This run uses the ASAP7 PDK with modified .lib files. The gates' delay, capacitance and power values were changed, so the results differ from those of the original ASAP7. The other PDK files (.lef, .gds, wire RC) are unchanged.

$ cat src/rtl/shift_register_piso_tx.sv
// Parallel-in/serial-out transmitter: takes an N-bit word on a valid/ready
// handshake and shifts it out one bit per clock with a qualifying strobe.
module shift_register_piso_tx #(
  parameter int unsigned N         = 8,
  parameter bit          MSB_FIRST = 1'b1
) (
  input  logic         clk,
  input  logic         reset,
  input  logic         load_valid,
  output logic         load_ready,
  input  logic [N-1:0] PI,
  output logic         SO,
  output logic         so_valid,
  output logic         busy,
  output logic         done
);

  localparam int unsigned CW = (N > 1) ? $clog2(N) : 1;
  localparam logic [CW-1:0] CNT_LAST = CW'(N - 1);

  typedef enum logic {
    IDLE  = 1'b0,
    SHIFT = 1'b1
  } state_t;

  state_t         state;
  logic [N-1:0]   sreg;
  logic [CW-1:0]  cnt;
  logic           last_bit;
  logic           accept;
  logic [N-1:0]   sreg_shifted;

  // Final bit of the word in flight is on the line this cycle
  assign last_bit = (state == SHIFT) && (cnt == CNT_LAST);

  // Ready may only look at reset and state, never at PI/load_valid
  assign load_ready = !reset && ((state == IDLE) || last_bit);
  assign accept     = load_valid && load_ready;

  // Shift toward the output end with zero fill
  assign sreg_shifted = MSB_FIRST ? {sreg[N-2:0], 1'b0} : {1'b0, sreg[N-1:1]};

  always_ff @(posedge clk) begin
    if (reset) begin
      state <= IDLE;
      sreg  <= '0;
      cnt   <= '0;
    end else if (accept) begin
      // Covers both a fresh load from IDLE and a back-to-back reload
      state <= SHIFT;
      sreg  <= PI;
      cnt   <= '0;
    end else if (state == SHIFT) begin
      sreg <= sreg_shifted;
      if (last_bit) begin
        state <= IDLE;
        cnt   <= '0;
      end else begin
        cnt <= cnt + CW'(1);
      end
    end
  end

  // Outputs decode registered state only; the line idles low
  assign SO       = (state == SHIFT) && (MSB_FIRST ? sreg[N-1] : sreg[0]);
  assign so_valid = (state == SHIFT);
  assign busy     = (state == SHIFT);
  assign done     = last_bit;

endmodule

$ cat config.mk
export PLATFORM = asap7
export DESIGN_NAME = shift_register_piso_tx
export DESIGN_NICKNAME = d
export VERILOG_FILES = /design/src/rtl/shift_register_piso_tx.sv
export SDC_FILE = /design/constraint.sdc
export NUM_CORES = 1
export LEC_CHECK = 0
export BC_NLDM_LIB_FILES = /design/modified/asap7sc7p5t_AO_RVT_FF_nldm_211120.lib /design/modified/asap7sc7p5t_INVBUF_RVT_FF_nldm_220122.lib /design/modified/asap7sc7p5t_OA_RVT_FF_nldm_211120.lib /design/modified/asap7sc7p5t_SIMPLE_RVT_FF_nldm_211120.lib /design/modified/asap7sc7p5t_SEQ_RVT_FF_nldm_220123.lib
export BUFFER_PORTS_ARGS = -buffer_cell BUFx2_ASAP7_75t_R
export CAP_MARGIN = 0
export CORE_UTILIZATION = 52
export CORNER = BC
export DETAILED_ROUTE_END_ITERATION = 12
export HOLD_SLACK_MARGIN = 5.0
export PLACE_DENSITY = 0.78
export SLEW_MARGIN = 30
export SYNTH_ARGS = -nofsm -noshare
export SYNTH_HDL_FRONTEND = slang
export SYNTH_SLANG_ARGS = --single-unit
$ cat constraint.sdc
# times in ps, capacitances in fF
create_clock -name clk -period 320 [get_ports clk]
set_input_delay 16 -clock clk [delete_from_list [all_inputs] [get_ports clk]]
set_output_delay 16 -clock clk [all_outputs]
set_load 5 [all_outputs]
$ cat asap7_excerpts/config.mk
# Excerpt of asap7/config.mk
# The design's config.mk overrides what is set with ?=.
export DONT_USE_CELLS          = *x1p*_ASAP7* *xp*_ASAP7*
export DONT_USE_CELLS          += SDF* ICG*
export IO_PLACER_H             ?= M4
export IO_PLACER_V             ?= M5
export PLACE_DENSITY ?= 0.60
export MIN_ROUTING_LAYER       ?= M2
export MIN_CLK_ROUTING_LAYER   ?= M4
export MAX_ROUTING_LAYER       ?= M7
$ cat asap7_excerpts/tech.lef
# Excerpt of asap7/lef/asap7_tech_1x_201209.lef
LAYER M1
  TYPE ROUTING ;
  DIRECTION VERTICAL ;
  PITCH 0.036 ;
  WIDTH 0.018 ;
END M1
LAYER M2
  TYPE ROUTING ;
  DIRECTION HORIZONTAL ;
  WIDTH 0.018 ;
  PITCH 0.045 0.036 ;
END M2
LAYER M3
  TYPE ROUTING ;
  DIRECTION VERTICAL ;
  PITCH 0.036 ;
  WIDTH 0.018 ;
END M3
LAYER M4
  TYPE ROUTING ;
  DIRECTION HORIZONTAL ;
  PITCH 0.048 ;
  WIDTH 0.024 ;
END M4
LAYER M5
  TYPE ROUTING ;
  DIRECTION VERTICAL ;
  PITCH 0.048 ;
  WIDTH 0.024 ;
END M5
LAYER M6
  TYPE ROUTING ;
  DIRECTION HORIZONTAL ;
  PITCH 0.064 ;
  WIDTH 0.032 ;
END M6
LAYER M7
  TYPE ROUTING ;
  DIRECTION VERTICAL ;
  PITCH 0.064 ;
  WIDTH 0.032 ;
  TYPE ROUTING ;
  DIRECTION VERTICAL ;
END M7
# Excerpt of asap7/lef/asap7sc7p5t_28_R_1x_220121a.lef
SITE asap7sc7p5t
  CLASS CORE ;
  SIZE 0.054 BY 0.270 ;
END asap7sc7p5t
$ cat asap7_excerpts/setRC.tcl
# Excerpt of asap7/setRC.tcl
# Resistance in kohm and capacitance in fF, per um of wire. Final timing uses extracted values instead.
set_layer_rc -layer M2 -resistance 4.62311E-02 -capacitance 1.84542E-01
set_layer_rc -layer M3 -resistance 3.63251E-02 -capacitance 1.53955E-01
set_layer_rc -layer M4 -resistance 2.03083E-02 -capacitance 1.89434E-01
set_layer_rc -layer M5 -resistance 1.93005E-02 -capacitance 1.71593E-01
set_layer_rc -layer M6 -resistance 1.18619E-02 -capacitance 1.76146E-01
set_layer_rc -layer M7 -resistance 1.25311E-02 -capacitance 1.47030E-01
set_wire_rc -signal -resistance 3.23151E-02 -capacitance 1.73323E-01
set_wire_rc -clock -resistance 5.13971E-02 -capacitance 1.44549E-01
$ cat asap7_excerpts/modified/cells.lib
/* modified .lib (not the original values) */
/* Excerpt of the modified library that the flow read. Cells: for some kinds of gate, the type with
   the most total area after synthesis of the first run. It also covers part of the worst setup path
   after layout of the first run. Some of that path's arcs have their delay table, with only the
   index points near the path's slews and loads. Of an arc's conditions, only those that set its
   delay on the path are kept. Further tables are examples, with their first few index points only.
   All files have the units and conditions of the first. Other cells, attributes and tables are
   omitted. */
/* /design/modified/asap7sc7p5t_AO_RVT_FF_nldm_211120.lib (modified) */
library (asap7sc7p5t_AO_RVT_FF_nldm_211120) {
  delay_model : table_lookup;
  capacitive_load_unit (1,ff);
  leakage_power_unit : "1pW";
  time_unit : "1ps";
  voltage_unit : "1V";
  nom_voltage : 0.77;
  lu_table_template (delay_template_7x7_x1) {
    variable_1 : input_net_transition;
    variable_2 : total_output_net_capacitance;
  }
  power_lut_template (power_template_7x7_x1) {
    variable_1 : input_transition_time;
    variable_2 : total_output_net_capacitance;
  }
  cell (AO21x1_ASAP7_75t_R) {
    area : 0.08748;
    leakage_power () {
      value : 108.26;
    }
    pin (Y) {
      direction : output;
      function : "(A1 * A2) + (B)";
      timing () {
        related_pin : "B";
        timing_sense : positive_unate;
        timing_type : combinational;
        when : "(!A1 * A2)";
        cell_rise (delay_template_7x7_x1) {
          index_1 ("40, 80, 160");
          index_2 ("0.72, 1.44");
          values ( \
            "29.727, 33.5495", \
            "35.9799, 39.9597", \
            "43.3165, 47.656" \
          );
        }
      }
      internal_power () {
        related_pin : "B";
        when : "(!A1 * !A2)";
        rise_power (power_template_7x7_x1) {
          index_1 ("5, 10");
          index_2 ("0.72, 1.44, 2.88");
          values ( \
            "0.0984048, 0.103034, 0.107049", \
            "0.0936798, 0.0974892, 0.101645" \
          );
        }
      }
    }
    pin (A1) {
      direction : input;
      capacitance : 0.880411;
    }
    pin (A2) {
      direction : input;
      capacitance : 0.900526;
    }
    pin (B) {
      direction : input;
      capacitance : 0.900937;
    }
  }
}
/* /design/modified/asap7sc7p5t_INVBUF_RVT_FF_nldm_220122.lib (modified) */
library (asap7sc7p5t_INVBUF_RVT_FF_nldm_211120) {
  lu_table_template (delay_template_7x7_x1) {
    variable_1 : input_net_transition;
    variable_2 : total_output_net_capacitance;
  }
  cell (BUFx12f_ASAP7_75t_R) {
    area : 0.26244;
    leakage_power () {
      value : 1059.38;
    }
    pin (Y) {
      direction : output;
      function : "A";
      timing () {
        related_pin : "A";
        timing_sense : positive_unate;
        timing_type : combinational;
        cell_rise (delay_template_7x7_x1) {
          index_1 ("5, 10");
          index_2 ("5.76, 11.52, 23.04");
          values ( \
            "18.4781, 21.3974, 26.4448", \
            "20.8655, 23.7783, 28.8213" \
          );
        }
      }
    }
    pin (A) {
      direction : input;
      capacitance : 3.22617;
    }
  }
  cell (INVx1_ASAP7_75t_R) {
    area : 0.04374;
    leakage_power () {
      value : 49.9028;
    }
    pin (Y) {
      direction : output;
      function : "!A";
      timing () {
        related_pin : "A";
        timing_sense : negative_unate;
        timing_type : combinational;
        cell_rise (delay_template_7x7_x1) {
          index_1 ("5, 10");
          index_2 ("0.72, 1.44");
          values ( \
            "6.07471, 8.38454", \
            "7.80342, 10.3514" \
          );
        }
      }
    }
    pin (A) {
      direction : input;
      capacitance : 0.799948;
    }
  }
}
/* /design/modified/asap7sc7p5t_OA_RVT_FF_nldm_211120.lib (modified) */
library (asap7sc7p5t_OA_RVT_FF_nldm_211120) {
  lu_table_template (delay_template_7x7_x1) {
    variable_1 : input_net_transition;
    variable_2 : total_output_net_capacitance;
  }
  cell (OA211x2_ASAP7_75t_R) {
    area : 0.11664;
    pin (Y) {
      direction : output;
      function : "(A1 * B * C) + (A2 * B * C)";
      timing () {
        related_pin : "A2";
        timing_sense : positive_unate;
        timing_type : combinational;
        cell_fall (delay_template_7x7_x1) {
          index_1 ("20, 40, 80, 160");
          index_2 ("11.52, 23.04");
          values ( \
            "69.925, 93.429", \
            "79.5134, 102.857", \
            "94.539, 118.406", \
            "116.335, 139.834" \
          );
        }
      }
    }
    pin (A1) {
      direction : input;
      capacitance : 0.698104;
    }
    pin (A2) {
      direction : input;
      capacitance : 0.735841;
    }
    pin (B) {
      direction : input;
      capacitance : 0.563752;
    }
    pin (C) {
      direction : input;
      capacitance : 0.576967;
    }
  }
  cell (OA21x2_ASAP7_75t_R) {
    area : 0.10206;
    leakage_power () {
      value : 256.913;
    }
    pin (Y) {
      direction : output;
      function : "(A1 * B) + (A2 * B)";
    }
    pin (A1) {
      direction : input;
      capacitance : 0.797681;
    }
    pin (A2) {
      direction : input;
      capacitance : 0.836552;
    }
    pin (B) {
      direction : input;
      capacitance : 0.820854;
    }
  }
}
/* /design/modified/asap7sc7p5t_SIMPLE_RVT_FF_nldm_211120.lib (modified) */
library (asap7sc7p5t_SIMPLE_RVT_FF_nldm_250407) {
  lu_table_template (delay_template_7x7) {
    variable_1 : input_net_transition;
    variable_2 : total_output_net_capacitance;
  }
  power_lut_template (power_template_7x7) {
    variable_1 : input_transition_time;
    variable_2 : total_output_net_capacitance;
  }
  cell (AND2x2_ASAP7_75t_R) {
    area : 0.08748;
    cell_leakage_power : 112.409;
    leakage_power () {
      value : 112.409;
    }
    pin (Y) {
      direction : output;
      function : "(A * B)";
      timing () {
        related_pin : "A";
        timing_sense : positive_unate;
        timing_type : combinational;
        cell_rise (delay_template_7x7) {
          index_1 ("5, 10");
          index_2 ("1.44, 2.88");
          values ( \
            "18.9111, 22.1493", \
            "20.1734, 23.4085" \
          );
        }
      }
    }
    pin (A) {
      direction : input;
      capacitance : 0.605114;
    }
    pin (B) {
      direction : input;
      capacitance : 0.617402;
    }
  }
  cell (NAND2x1_ASAP7_75t_R) {
    area : 0.08748;
    cell_leakage_power : 75.9437;
    leakage_power () {
      value : 75.9437;
    }
    pin (Y) {
      direction : output;
      function : "(!A) + (!B)";
      timing () {
        related_pin : "A";
        timing_sense : negative_unate;
        timing_type : combinational;
        cell_rise (delay_template_7x7) {
          index_1 ("5, 10, 20");
          index_2 ("0.72, 1.44, 2.88");
          values ( \
            "12.9507, 16.2945, 22.7943", \
            "15.6879, 19.0517, 25.5958", \
            "20.5315, 24.5338, 31.3359" \
          );
        }
      }
    }
    pin (A) {
      direction : input;
      capacitance : 1.18688;
    }
    pin (B) {
      direction : input;
      capacitance : 1.1886;
    }
  }
  cell (NOR3x1_ASAP7_75t_R) {
    area : 0.16038;
    cell_leakage_power : 81.9425;
    leakage_power () {
      value : 81.9425;
    }
    pin (Y) {
      direction : output;
      function : "(!A * !B * !C)";
      timing () {
        related_pin : "B";
        timing_sense : negative_unate;
        timing_type : combinational;
        cell_rise (delay_template_7x7) {
          index_1 ("40, 80, 160, 320");
          index_2 ("0.72, 1.44, 2.88");
          values ( \
            "23.5492, 28.735, 37.6394", \
            "27.754, 34.6068, 46.0041", \
            "31.992, 41.1528, 56.3333", \
            "36.7947, 48.7684, 68.5421" \
          );
        }
      }
      internal_power () {
        related_pin : "C";
        rise_power (power_template_7x7) {
          index_1 ("5, 10, 20");
          index_2 ("0.72, 1.44");
          values ( \
            "1.32256, 1.32678", \
            "1.31251, 1.31762", \
            "1.30482, 1.30856" \
          );
        }
      }
    }
    pin (A) {
      direction : input;
      capacitance : 1.55005;
    }
    pin (B) {
      direction : input;
      capacitance : 1.50821;
    }
    pin (C) {
      direction : input;
      capacitance : 1.46578;
    }
  }
  cell (NOR3x2_ASAP7_75t_R) {
    area : 0.2916;
    pin (Y) {
      direction : output;
      function : "(!A * !B * !C)";
      timing () {
        related_pin : "C";
        timing_sense : negative_unate;
        timing_type : combinational;
        cell_fall (delay_template_7x7) {
          index_1 ("40, 80, 160");
          index_2 ("1.44, 2.88, 5.76");
          values ( \
            "32.8531, 37.5198, 45.6932", \
            "43.6005, 49.5135, 60.0026", \
            "58.7312, 66.3533, 79.7841" \
          );
        }
      }
    }
    pin (A) {
      direction : input;
      capacitance : 3.13251;
    }
    pin (B) {
      direction : input;
      capacitance : 3.06228;
    }
    pin (C) {
      direction : input;
      capacitance : 2.84243;
    }
  }
  cell (OR3x1_ASAP7_75t_R) {
    area : 0.08748;
    cell_leakage_power : 157.262;
    leakage_power () {
      value : 157.262;
    }
    pin (Y) {
      direction : output;
      function : "(A) + (B) + (C)";
      timing () {
        related_pin : "A";
        timing_sense : positive_unate;
        timing_type : combinational;
        cell_rise (delay_template_7x7) {
          index_1 ("5, 10, 20");
          index_2 ("0.72, 1.44");
          values ( \
            "14.0796, 17.0132", \
            "16.063, 19.0003", \
            "18.7722, 21.7518" \
          );
        }
      }
    }
    pin (A) {
      direction : input;
      capacitance : 0.823656;
    }
    pin (B) {
      direction : input;
      capacitance : 0.772616;
    }
    pin (C) {
      direction : input;
      capacitance : 0.814298;
    }
  }
  cell (XNOR2x2_ASAP7_75t_R) {
    area : 0.16038;
    cell_leakage_power : 182.151;
    leakage_power () {
      value : 182.151;
    }
    pin (Y) {
      direction : output;
      function : "(A * B) + (!A * !B)";
      timing () {
        related_pin : "A";
        timing_sense : non_unate;
        timing_type : combinational;
        cell_rise (delay_template_7x7) {
          index_1 ("5, 10, 20");
          index_2 ("1.44, 2.88");
          values ( \
            "22.6015, 25.0729", \
            "23.8609, 26.3382", \
            "26.0651, 28.5393" \
          );
        }
      }
    }
    pin (A) {
      direction : input;
      capacitance : 1.12553;
    }
    pin (B) {
      direction : input;
      capacitance : 1.05491;
    }
  }
}
/* /design/modified/asap7sc7p5t_SEQ_RVT_FF_nldm_220123.lib (modified) */
library (asap7sc7p5t_SEQ_RVT_FF_nldm_220123) {
  lu_table_template (delay_template_7x7) {
    variable_1 : input_net_transition;
    variable_2 : total_output_net_capacitance;
  }
  power_lut_template (passive_power_template_7x1) {
    variable_1 : input_transition_time;
  }
  cell (DFFHQNx1_ASAP7_75t_R) {
    area : 0.2916;
    leakage_power () {
      value : 162.754;
    }
    pin (QN) {
      direction : output;
      function : "IQN";
      timing () {
        related_pin : "CLK";
        timing_sense : non_unate;
        timing_type : rising_edge;
        cell_rise (delay_template_7x7) {
          index_1 ("10, 20, 40");
          index_2 ("1.44, 2.88, 5.76");
          values ( \
            "50.9775, 58.1753, 70.2363", \
            "54.417, 61.6053, 73.6412", \
            "59.3167, 66.5025, 78.537" \
          );
        }
      }
    }
    pin (CLK) {
      direction : input;
      capacitance : 0.642072;
      internal_power () {
        when : "(!D * !QN)";
        fall_power (passive_power_template_7x1) {
          index_1 ("5, 10, 20");
          values ( \
            "0.788333, 0.78197, 0.776306" \
          );
        }
      }
    }
    pin (D) {
      direction : input;
      capacitance : 0.76426;
    }
    ff (IQN,IQNN) {
      clocked_on : "CLK";
      next_state : "!D";
    }
  }
}
(results with the modified .lib)
# --- The excerpt's cells in the synthesized netlist of the first run ---
synth_cell_usage:
  columns: ["cell", "count", "area_um2"]
  rows:
  - ["DFFHQNx1", 12, 3.499]
  - ["AO21x1", 15, 1.312]
  - ["NOR3x1", 7, 1.123]
  - ["AND2x2", 7, 0.612]
  - ["OR3x1", 4, 0.350]
  - ["XNOR2x2", 2, 0.321]
  - ["NOR3x2", 1, 0.292]
  - ["BUFx12f", 1, 0.262]
  - ["OA21x2", 2, 0.204]
  - ["INVx1", 4, 0.175]
  - ["OA211x2", 1, 0.117]
  - ["NAND2x1", 1, 0.087]
  - ["other types (8)", 13, 1.137]
  - ["total", 70, 9.492]

# --- Slew, load and delay along the final worst setup path of the first run ---
# Loads are pin plus wire capacitance. Wire resistance can move a delay away from a plain table lookup.
layout_path_start:
  path_type: "register to register"
  launch_clk_at_ps: 52.1
layout_arcs:
  columns: ["cell", "arc", "edge_in_out", "input_wire_delay_ps", "input_transition_ps", "load_cap_fF", "arc_delay_ps", "out_arrival_ps"]
  rows:
  - ["DFFHQNx1", "CLK -> QN", "rise -> rise", 0.0, 29.0, 4.74, 71.3, 123.4]
  - ["NOR3x2", "C -> Y", "rise -> fall", 0.7, 50.0, 4.16, 44.4, 168.4]
  - ["OA211x2", "A2 -> Y", "fall -> fall", 0.3, 48.2, 20.88, 100.5, 269.1]
  - ["NOR3x1", "B -> Y", "fall -> rise", 2.4, 104.0, 1.02, 32.1, 303.7]
  - ["AO21x1", "B -> Y", "rise -> rise", 0.1, 43.9, 0.89, 31.2, 335.0]
layout_capture:
  arrival_time_ps: 335.0
  required_time_ps: 356.1
  setup_slack_ps: 21.1

(results with the modified .lib)
==> results.py, run 1 <==
metrics = {
    "hold_path": {
        "holdCritPathClass": "input port to register",
    },
    "floorplan": {
        "die_x_um": 6.272,
        "num_rows": 15,
        "die_area_um2": 39.34,
        "start_util_pct": 55.64,
        "fp.dieH_um": 6.272,
        "ios": 16,
        "coreArea_um2": 17.06,
    },
    "drt": {
        "drtAntennaViolNets": 0,
        "dr.pass1.iters": 2,
        "dr.first_iter.drc_count": 2,
        "drc": 0,
        "avgViaCountPerCell": 5.121,
        "routed_wl_um": 137,
        "wl_per_cell_um": 1.105,
        "vias": 635,
    },
    "final_layout": {
        "antenna_cells": 0,
        "fin_nets": 107,
        "stdcell_count": 124,
        "area_delta_synth_final_pct": 25.03,
        "fin_util_pct": 69.57,
        "fillers": 91,
        "drive_gt1_share_pct": 48.94,
        "stdcell_area_um2": 11.87,
    },
    "place": {
        "numPortBuffers": 15,
        "hpwl_um": 96.40,
        "dp_cells": 111,
        "routabilityCongestion": 0.4597,
        "placed_area_um2": 10.92,
    },
    "sta": {
        "period_share_pct": 93.42,
        "fmax_mhz": 3345,
        "finalSetupTns_ps": 0,
        "relSlewSlack_pct": 63.78,
        "rsz0062_at_grt": "no",
        "slew_violations": 0,
        "fin_crit_ps": 298.9,
        "worst_clock_skew_ps": 4.023,
        "max_slew.worst_pin.slew_ps": 115.9,
        "hold_viol": 0,
        "setup_violations": 0,
    },
    "synthesis": {
        "synth.net_count": 81,
        "synth-simple-area-share_pct": 30.72,
        "synth_compound_area_share_pct": 18.43,
        "synth_comb_area_leader": "simple AND/OR/NAND/NOR gates",
        "ys_types": 20,
        "synth-xor-area-share_pct": 3.379,
        "seq_area_frac_synth_pct": 36.87,
        "synthAdderAreaFrac_pct": 0,
        "synth_area_per_cell_um2": 0.1356,
        "synth-seq-cells": 12,
        "netlist_area_um2": 9.492,
        "yosysWarnings": 1,
        "syn_inst": 70,
    },
    "global_route": {
        "track_usage_pct": 4.922,
        "globalRouteOverflowTotal": 0,
        "grt_pass1_vias": 652,
        "grt_pass1_wl_um": 251,
        "grt_max_degree": 18,
    },
    "clock_tree": {
        "ctsRootBufferMaster": "BUFx2",
        "cts_buffers": 3,
        "ctsResizeCount": 0,
        "clock_latency_ps": 52,
        "cts_buffer_depth": 2,
        "clk_pin_slew_ps": 29,
        "cts_tree": "built",
        "htree_num_levels": 1,
        "cts_setup_buffers": 0,
        "clock_sinks": 12,
    },
    "outcome": {
        "outcome": "completed",
    },
    "setup_path": {
        "cp-start-kind": "register",
        "setup.worst_path.start": "cnt[2]$_SDFFE_PP0P_",
        "critPathSlowestCell": "OA211x2",
        "timing.rr.start": "cnt[2]$_SDFFE_PP0P_",
        "worstReg2RegEnd": "sreg[4]$_SDFFE_PP0P_",
        "worstSetupPathType": "register to register",
        "crit_path_max_incr_delay_ps": 100,
        "rr_worst_depth": 4,
        "ff2ff_setup_slack_ps": 21,
        "arrival_ps": 335,
        "cp_cell_sequence": "NOR3x2, OA211x2, NOR3x1, AO21x1",
        "cp_max_fo": 17,
        "critical_path.endpoint": "sreg[4]$_SDFFE_PP0P_",
        "critPathRequiredTime_ps": 356,
        "cp-end-kind": "register",
    },
    "pwr": {
        "power.density_nw_per_um2": 12440,
        "cellLeakagePower_nw": 10.08,
        "max-vdd-ir-drop_mv": 3.103,
    },
    "flow_run": {
        "max_cap_violations": 0,
    },
}
per-layer routing:
metal | vias up | wire [um] | GRT usage [%] | share of wire [%]
M1 | 280 | - | - | -
M2 | 313 | 63 | 10.79 | 46
M3 | 30 | 54 | 8.195 | 39
M4 | 12 | 9 | 1.959 | 6.6
M5 | 0 | 9 | 3.583 | 6.6
M6 | 0 | 0 | 0 | 0
M7 | - | 0 | 0 | 0
report_power, final:
| part | leakage [nW] | switching [mW] | internal (mW) |
|---|---|---|---|
| registers | 2.09 | 0.00451 | 0.0675 |
| clock network | 0.265 | 0.0210 | 0.0158 |
| logic | 7.72 | 0.0184 | 0.0204 |
| total | 10.1 | 0.0440 | 0.104 |
sequential cells by signal, summed over array words and instances (netlist names):
name	count
busy	1
cnt	3
sreg	8
worst max-delay path: cells and delay by family (launching register included):
kind               cells  cell delay (ps)
AOI/OAI and AO/OA      2              132
and+or+nand+nor        2               77
DFF                    1               71
synth_stat cells (all sizes together):
cell / number / area [um2]
INV: 6 / 0.2916
OR2: 1 / 0.08748
BUF: 6 / 0.7144
NOR2: 3 / 0.2624
AND2: 7 / 0.6124
XNOR2: 2 / 0.3208
OR4: 1 / 0.1021
NAND2: 1 / 0.08748
OA21: 2 / 0.2041
DFFHQN: 12 / 3.499
AOI21: 1 / 0.1166
OR3: 4 / 0.3499
OA211: 1 / 0.1166
NOR3: 8 / 1.414
AO21: 15 / 1.312
placed cells by master (no fill, tap or decap), drive strengths merged:
| cell type | n |
|---|---|
| INV | 6 |
| NOR2 | 3 |
| AOI21 | 1 |
| BUF | 30 |
| OR4 | 1 |
| OR3 | 4 |
| NOR3 | 8 |
| AND2 | 7 |
| OA211 | 1 |
| OR2 | 1 |
| DFFHQN | 12 |
| AO21 | 15 |
| NAND2 | 1 |
| XNOR2 | 2 |
| OA21 | 2 |
what timing repair did:
action / in CTS / in global routing
hold endpoints to repair: 9 / 0
setup endpoints to repair: 0 / 0
hold buffers: 10 / 0
stage by stage:
step / hold slack (ps) / power (mW) / setup slack [ps]
finish: 5.998 / 0.1476 / 21.07
global route: 6.776 / 0.1515 / 12.68
CTS: 6.431 / 0.1479 / 24.06
detailed placement: 48.84 / 0.1097 / 20.59
global placement: 48.55 / 0.1097 / 23.66
floorplan: 27.58 / 0.1054 / 35.79
worst min-delay path by stage:
stage                     from                    to  cells after the start
floorplan                PI[0]  sreg[0]$_SDFFE_PP0P_                      1
global placement         PI[2]  sreg[2]$_SDFFE_PP0P_                      2
detailed placement       PI[2]  sreg[2]$_SDFFE_PP0P_                      2
CTS                 load_valid   cnt[2]$_SDFFE_PP0P_                      3
global route        load_valid   cnt[2]$_SDFFE_PP0P_                      3
finish              load_valid   cnt[2]$_SDFFE_PP0P_                      3
cells by family after synthesis:
family	count (synthesis)
and+or+nand+nor	25
AOI/OAI and AO/OA	19
DFF	12
buffers and inverters	12
xor gates and xnor gates	2
cell type report:
type	instances	area [um2]	share of cell area [%]
sequential	12	3.499	29.48
multi-input combinational	46	4.986	42.01
inverter	6	0.2916	2.457
clock buffer	3	0.2187	1.843
tap	30	0.8748	7.371
timing repair buffer	27	1.997	16.83
No activity file was read; power rests on OpenSTA's default activity.
==> run 2, diff against run 1 <==
--- a/config.mk
+++ b/config.mk
@@ -8,11 +8,10 @@
 export BC_NLDM_LIB_FILES = /design/modified/asap7sc7p5t_AO_RVT_FF_nldm_211120.lib /design/modified/asap7sc7p5t_INVBUF_RVT_FF_nldm_220122.lib /design/modified/asap7sc7p5t_OA_RVT_FF_nldm_211120.lib /design/modified/asap7sc7p5t_SIMPLE_RVT_FF_nldm_211120.lib /design/modified/asap7sc7p5t_SEQ_RVT_FF_nldm_220123.lib
 export BUFFER_PORTS_ARGS = -buffer_cell BUFx2_ASAP7_75t_R
 export CAP_MARGIN = 0
-export CORE_UTILIZATION = 52
+export CORE_UTILIZATION = 35
 export CORNER = BC
 export DETAILED_ROUTE_END_ITERATION = 12
 export HOLD_SLACK_MARGIN = 5.0
-export PLACE_DENSITY = 0.78
 export SLEW_MARGIN = 30
 export SYNTH_ARGS = -nofsm -noshare
 export SYNTH_HDL_FRONTEND = slang
==> constraint.sdc (replaced) <==
# times in ps, capacitances in fF
create_clock -name clk -period 295 [get_ports clk]
set_input_delay 14.75 -clock clk [delete_from_list [all_inputs] [get_ports clk]]
set_output_delay 14.75 -clock clk [all_outputs]
set_load 5 [all_outputs]
(results with the modified .lib)
==> run 2 against run 1 <==
Sequential cell count stayed put; clock skew is 0.69 ps lower; critical path depth is 1 higher; design area is 2.8% higher; sequential share of layout area is 0.45 points lower; sequential power is 9.0% higher; non-clock buffer count is 1 higher; clock power is 7.3% higher; hold slack better by 2.7 ps; register-to-register slack worse by 4 ps; critical path type is now register to output port; largest cell class unchanged.
==> results.py, run 2 (same netlist as run 1, synthesis figures left out) <==
metrics = {
    "sta": {
        "rsz0062_at_grt": "no",
        "fmax_mhz": 3537,
        "hold_viol": 0,
        "period_share_pct": 95.85,
        "relSlewSlack_pct": 63.17,
        "slew_violations": 0,
        "finalSetupTns_ps": 0,
        "worst_clock_skew_ps": 3.329,
        "fin_crit_ps": 282.8,
        "setup_violations": 0,
        "max_slew.worst_pin.slew_ps": 117.9,
    },
    "drt": {
        "drtAntennaViolNets": 0,
        "avgViaCountPerCell": 4.947,
        "dr.pass1.iters": 2,
        "wl_m2_um": 59,
        "dr.first_iter.drc_count": 19,
        "wl_per_cell_um": 1.107,
        "routed_wl_um": 145,
        "m4RoutedLength_um": 17,
        "vias": 648,
        "drc": 0,
        "wl_m3_um": 62,
        "top_layer": "M5",
    },
    "flow_run": {
        "max_cap_violations": 0,
    },
    "floorplan": {
        "fp.dieH_um": 7.207,
        "num_rows": 18,
        "start_util_pct": 38.07,
        "coreArea_um2": 24.93,
        "die_area_um2": 51.94,
        "ios": 16,
        "die_x_um": 7.207,
    },
    "setup_path": {
        "cp-end-kind": "output port",
        "critPathRequiredTime_ps": 280,
        "cp_cell_sequence": "NOR3x2, BUFx3, NOR2x1, NOR2x1, BUFx3",
        "timing.rr.start": "cnt[0]$_SDFFE_PP0P_",
        "rr_worst_depth": 4,
        "worstSetupPathType": "register to output port",
        "critPathSlowestCell": "DFFHQNx2",
        "crit_path_max_incr_delay_ps": 69,
        "worstReg2RegEnd": "sreg[3]$_SDFFE_PP0P_",
        "cp_max_fo": 3,
        "arrival_ps": 268,
        "ff2ff_setup_slack_ps": 17,
        "cp-start-kind": "register",
    },
    "final_layout": {
        "mostFrequentLayoutCells": "BUFx2, AO21x1, DFFHQNx1",
        "final_common_cell": "BUFx2",
        "multi_input_area_um2": 4.986,
        "fin_nets": 108,
        "largest-register": "sreg",
        "area_delta_synth_final_pct": 28.57,
        "drive_gt1_share_pct": 53.68,
        "largest_register_ff_count": 8,
        "antenna_cells": 0,
        "fillers": 146,
        "regArea_um2": 3.543,
    },
    "pwr": {
        "power.total_mw": 0.1603,
        "max-vdd-ir-drop_mv": 4.235,
        "cellLeakagePower_nw": 10.49,
        "power.density_nw_per_um2": 13140,
    },
    "global_route": {
        "grt_pass1_vias": 656,
        "grt_max_degree": 18,
        "grt_pass1_wl_um": 257,
        "track_usage_pct": 3.860,
        "globalRouteOverflowTotal": 0,
    },
    "clock_tree": {
        "cts_setup_buffers": 0,
        "cts_tree": "built",
        "cts_buffer_depth": 2,
        "clock_sinks": 12,
        "htree_num_levels": 1,
        "ctsRootBufferMaster": "BUFx2",
        "clock_latency_ps": 51,
        "clk_pin_slew_ps": 28,
        "cts_buffers": 3,
    },
    "hold_path": {
        "hold_start": "load_valid",
        "holdCritPathClass": "input port to register",
        "hold_end": "cnt[2]$_SDFFE_PP0P_",
        "whs_path_depth": 3,
    },
    "place": {
        "routabilityCongestion": 0.4580,
        "numPortBuffers": 15,
        "hpwl_um": 107.1,
    },
    "outcome": {
        "outcome": "completed",
    },
}
-- run 2: cell types whose count changed in the layout (fill, tap and decap cells not counted), sizes merged --
cell	previous run	this run
BUF	30	31
-- run 2: timing repair --
item	CTS	global route
gates resized for setup	0	5
hold buffers	10	0
setup endpoints to repair	0	2
hold endpoints to repair	9	0
-- run 2: cell type report --
| class | count | share of cell area, % |
|---|---|---|
| well taps | 36 | 8.602 |
| flip-flops and latches | 12 | 29.03 |
| inverters | 6 | 2.509 |
| clock buffers | 3 | 1.792 |
| multi-input cells | 46 | 40.86 |
| repair buffers | 28 | 17.20 |
-- run 2: how the worst max path moves through the flow --
stage | from | end | slack, ps
floorplan | cnt[1]$_SDFFE_PP0P_ | cnt[0]$_SDFFE_PP0P_ | 11
global placement | cnt[0]$_SDFFE_PP0P_ | sreg[3]$_SDFFE_PP0P_ | 13
detailed placement | cnt[0]$_SDFFE_PP0P_ | sreg[3]$_SDFFE_PP0P_ | 8
CTS | cnt[2]$_SDFFE_PP0P_ | load_ready | 0.7
global route | cnt[2]$_SDFFE_PP0P_ | load_ready | 1
finish | cnt[2]$_SDFFE_PP0P_ | load_ready | 12
-- run 2: worst max-delay path, delay by kind of cell (launching register included) --
kind	cells	cell delay (ps)
buf+inv	2	72
flops	1	69
simple gates	3	74
-- run 2: power by group --
group	total [mW]	internal (mW)	switching [mW]
Clock	0.0395	0.0171	0.0224
Combinational	0.0423	0.0223	0.0200
Sequential	0.0785	0.0735	0.00504
Total	0.160	0.113	0.0474
-- run 2: per-layer routing --
layer	global-route usage (%)	vias to the layer above
M7	0	-
M3	6.996	33
M2	8.059	322
M4	2.295	12
M1	-	281
M6	0	0
M5	1.759	0
-- run 2: metrics by stage --
step | setup slack [ps] | utilization (%) | area [um2] | cells | hold WS, ps
after floorplan | 10.79 | - | 9.492 | 70 | 26.33
after global placement | 12.87 | 44.85 | 11.18 | 118 | 47.62
after detailed placement | 7.762 | 44.85 | 11.18 | 118 | 47.74
after CTS | 0.6955 | 48.66 | 12.13 | 131 | 6.944
after global routing | 1.324 | 48.95 | 12.20 | 131 | 9.592
final | 12.24 | 48.95 | 12.20 | 131 | 8.722
==> run 3, diff against run 2 <==
--- a/config.mk
+++ b/config.mk
@@ -8,10 +8,11 @@
 export BC_NLDM_LIB_FILES = /design/modified/asap7sc7p5t_AO_RVT_FF_nldm_211120.lib /design/modified/asap7sc7p5t_INVBUF_RVT_FF_nldm_220122.lib /design/modified/asap7sc7p5t_OA_RVT_FF_nldm_211120.lib /design/modified/asap7sc7p5t_SIMPLE_RVT_FF_nldm_211120.lib /design/modified/asap7sc7p5t_SEQ_RVT_FF_nldm_220123.lib
 export BUFFER_PORTS_ARGS = -buffer_cell BUFx2_ASAP7_75t_R
 export CAP_MARGIN = 0
-export CORE_UTILIZATION = 35
+export CORE_UTILIZATION = 52
 export CORNER = BC
 export DETAILED_ROUTE_END_ITERATION = 12
 export HOLD_SLACK_MARGIN = 5.0
+export PLACE_DENSITY = 0.78
 export SLEW_MARGIN = 30
 export SYNTH_ARGS = -nofsm -noshare
 export SYNTH_HDL_FRONTEND = slang
(results with the modified .lib)
==> run 3 against run 2 <==
Clock power up 32%; clock-buffer cell count up 1; global-route usage up 1.1 points; sequential cell count unchanged; hold slack better by 0.39 ps; die area down 24%; clock skew up 0.12 ps; routed wire length up 5.5%; fmax down 1.4%; largest power group unchanged; first-iteration DRC count down 26%; non-clock buffer count up 1.
==> results.py, run 3 (same netlist as run 1, synthesis figures left out) <==
metrics = {
    "outcome": {
        "outcome": "completed",
    },
    "global_route": {
        "grt_pass1_wl_um": 251,
        "track_usage_pct": 4.957,
        "grt_pass1_vias": 661,
        "globalRouteOverflowTotal": 0,
        "grt_max_degree": 18,
    },
    "pwr": {
        "power.density_nw_per_um2": 14220,
        "power.total_mw": 0.1740,
        "max-vdd-ir-drop_mv": 4.509,
        "cellLeakagePower_nw": 10.90,
    },
    "sta": {
        "finalSetupTns_ps": 0,
        "fin_crit_ps": 286.8,
        "rsz0062_at_grt": "no",
        "fmax_mhz": 3487,
        "max_slew.worst_pin.slew_ps": 118.7,
        "hold_viol": 0,
        "holdWs_ps": 9.112,
        "relSlewSlack_pct": 62.92,
        "slew_violations": 0,
        "setup_ws_ps": 8.225,
        "setup_violations": 0,
        "period_share_pct": 97.21,
        "worst_clock_skew_ps": 3.449,
    },
    "clock_tree": {
        "cts_buffer_depth": 2,
        "clock_latency_ps": 52,
        "ctsRootBufferMaster": "BUFx2",
        "cts_buffers": 3,
        "cts_tree": "built",
        "clock_sinks": 12,
        "clk_pin_slew_ps": 30,
        "htree_num_levels": 1,
    },
    "setup_path": {
        "cp-start-kind": "register",
        "path_buf_inv": 2,
        "crit_path_max_incr_delay_ps": 69,
        "worstReg2RegEnd": "sreg[2]$_SDFFE_PP0P_",
        "rr_worst_depth": 4,
        "arrival_ps": 272,
        "cp_cell_sequence": "NOR3x2, BUFx3, NOR2x1, NOR2x1, BUFx3",
        "cp_max_fo": 3,
        "critPathSlowestCell": "DFFHQNx2",
        "critPathRequiredTime_ps": 280,
        "timing.rr.start": "cnt[1]$_SDFFE_PP0P_",
        "crit_family": "simple AND/OR/NAND/NOR gates",
        "worstSetupPathType": "register to output port",
        "ff2ff_setup_slack_ps": 13,
        "cp-end-kind": "output port",
    },
    "floorplan": {
        "coreArea_um2": 17.06,
        "fp.dieH_um": 6.272,
        "die_x_um": 6.272,
        "ios": 16,
        "num_rows": 15,
        "die_area_um2": 39.34,
        "start_util_pct": 55.64,
    },
    "drt": {
        "wl_m3_um": 74,
        "drtAntennaViolNets": 0,
        "routed_wl_um": 153,
        "dr.pass1.iters": 2,
        "drc": 0,
        "m4RoutedLength_um": 8,
        "dr.first_iter.drc_count": 14,
        "wl_m2_um": 59,
        "wl_per_cell_um": 1.205,
        "avgViaCountPerCell": 5.283,
        "vias": 671,
    },
    "final_layout": {
        "antenna_cells": 0,
        "fin_util_pct": 71.71,
        "drive_gt1_share_pct": 54.64,
        "regArea_um2": 3.543,
        "final_common_cell": "BUFx2",
        "multi_input_area_um2": 4.986,
        "fillers": 87,
        "largest-register": "sreg",
        "area_delta_synth_final_pct": 28.87,
        "stdcell_count": 127,
        "largest_register_ff_count": 8,
        "mostFrequentLayoutCells": "BUFx2, AO21x1, DFFHQNx1",
        "fin_nets": 109,
        "stdcell_area_um2": 12.23,
    },
    "place": {
        "dp_cells": 112,
        "routabilityCongestion": 0.4597,
        "hpwl_um": 102.7,
        "place_ws_ps": 7.657,
        "placed_area_um2": 11.01,
        "numPortBuffers": 15,
    },
    "hold_path": {
        "holdCritPathClass": "input port to register",
        "hold_start": "load_valid",
        "whs_path_depth": 3,
        "hold_end": "cnt[2]$_SDFFE_PP0P_",
    },
    "flow_run": {
        "max_cap_violations": 0,
    },
}
run 3: changes by cell type in the layout (fill, tap and decap cells not counted):
cell,previous run,this run
BUFx4f,0,1
BUFx3,4,5
run 3: area by class of cell:
cell class / count / area share [%]
tap: 30 / 7.151
clock buffer: 4 / 2.741
multi-input combinational: 46 / 40.76
sequential: 12 / 28.96
timing repair buffer: 29 / 17.88
inverter: 6 / 2.503
run 3: timing repair:
item,CTS,global route
hold buffers,10,0
hold endpoints to repair,9,0
setup buffers,0,1
pin swaps,0,1
setup endpoints to repair,1,4
gates resized for setup,2,3
run 3: worst max path at each step:
| stage | to | depth (start not counted) | slack (ps) | from |
|---|---|---|---|---|
| 5_1_grt | load_ready | 5 | 0.6 | cnt[0]$_SDFFE_PP0P_ |
| 2_1_floorplan | cnt[0]$_SDFFE_PP0P_ | 6 | 11 | cnt[1]$_SDFFE_PP0P_ |
| 6_report | load_ready | 5 | 8 | cnt[0]$_SDFFE_PP0P_ |
| 3_5_place_dp | sreg[2]$_SDFFE_PP0P_ | 4 | 8 | cnt[0]$_SDFFE_PP0P_ |
| 4_1_cts | load_ready | 5 | 2 | cnt[0]$_SDFFE_PP0P_ |
| 3_3_place_gp | sreg[5]$_SDFFE_PP0P_ | 4 | 14 | cnt[0]$_SDFFE_PP0P_ |
run 3: routing by layer:
| metal | vias to the layer above | part of all wire [%] | GRT usage (%) |
|---|---|---|---|
| M1 | 284 | - | - |
| M2 | 353 | 39 | 9.551 |
| M3 | 25 | 48 | 10.01 |
| M4 | 9 | 5.2 | 1.546 |
| M5 | 0 | 6.5 | 3.161 |
| M6 | 0 | 0 | 0 |
| M7 | - | 0 | 0 |
run 3: tightest hold or removal path, stage by stage:
cell and delay [ps]:
BUFx2 21, OR3x1 23, AOI21x1 16
run 3: power by group:
group / switching (mW) / internal, mW / leakage [nW]
Sequential: 0.00476 / 0.0735 / 2.23
Clock: 0.0249 / 0.0272 / 0.441
Combinational: 0.0205 / 0.0230 / 8.23
Total: 0.0502 / 0.124 / 10.9
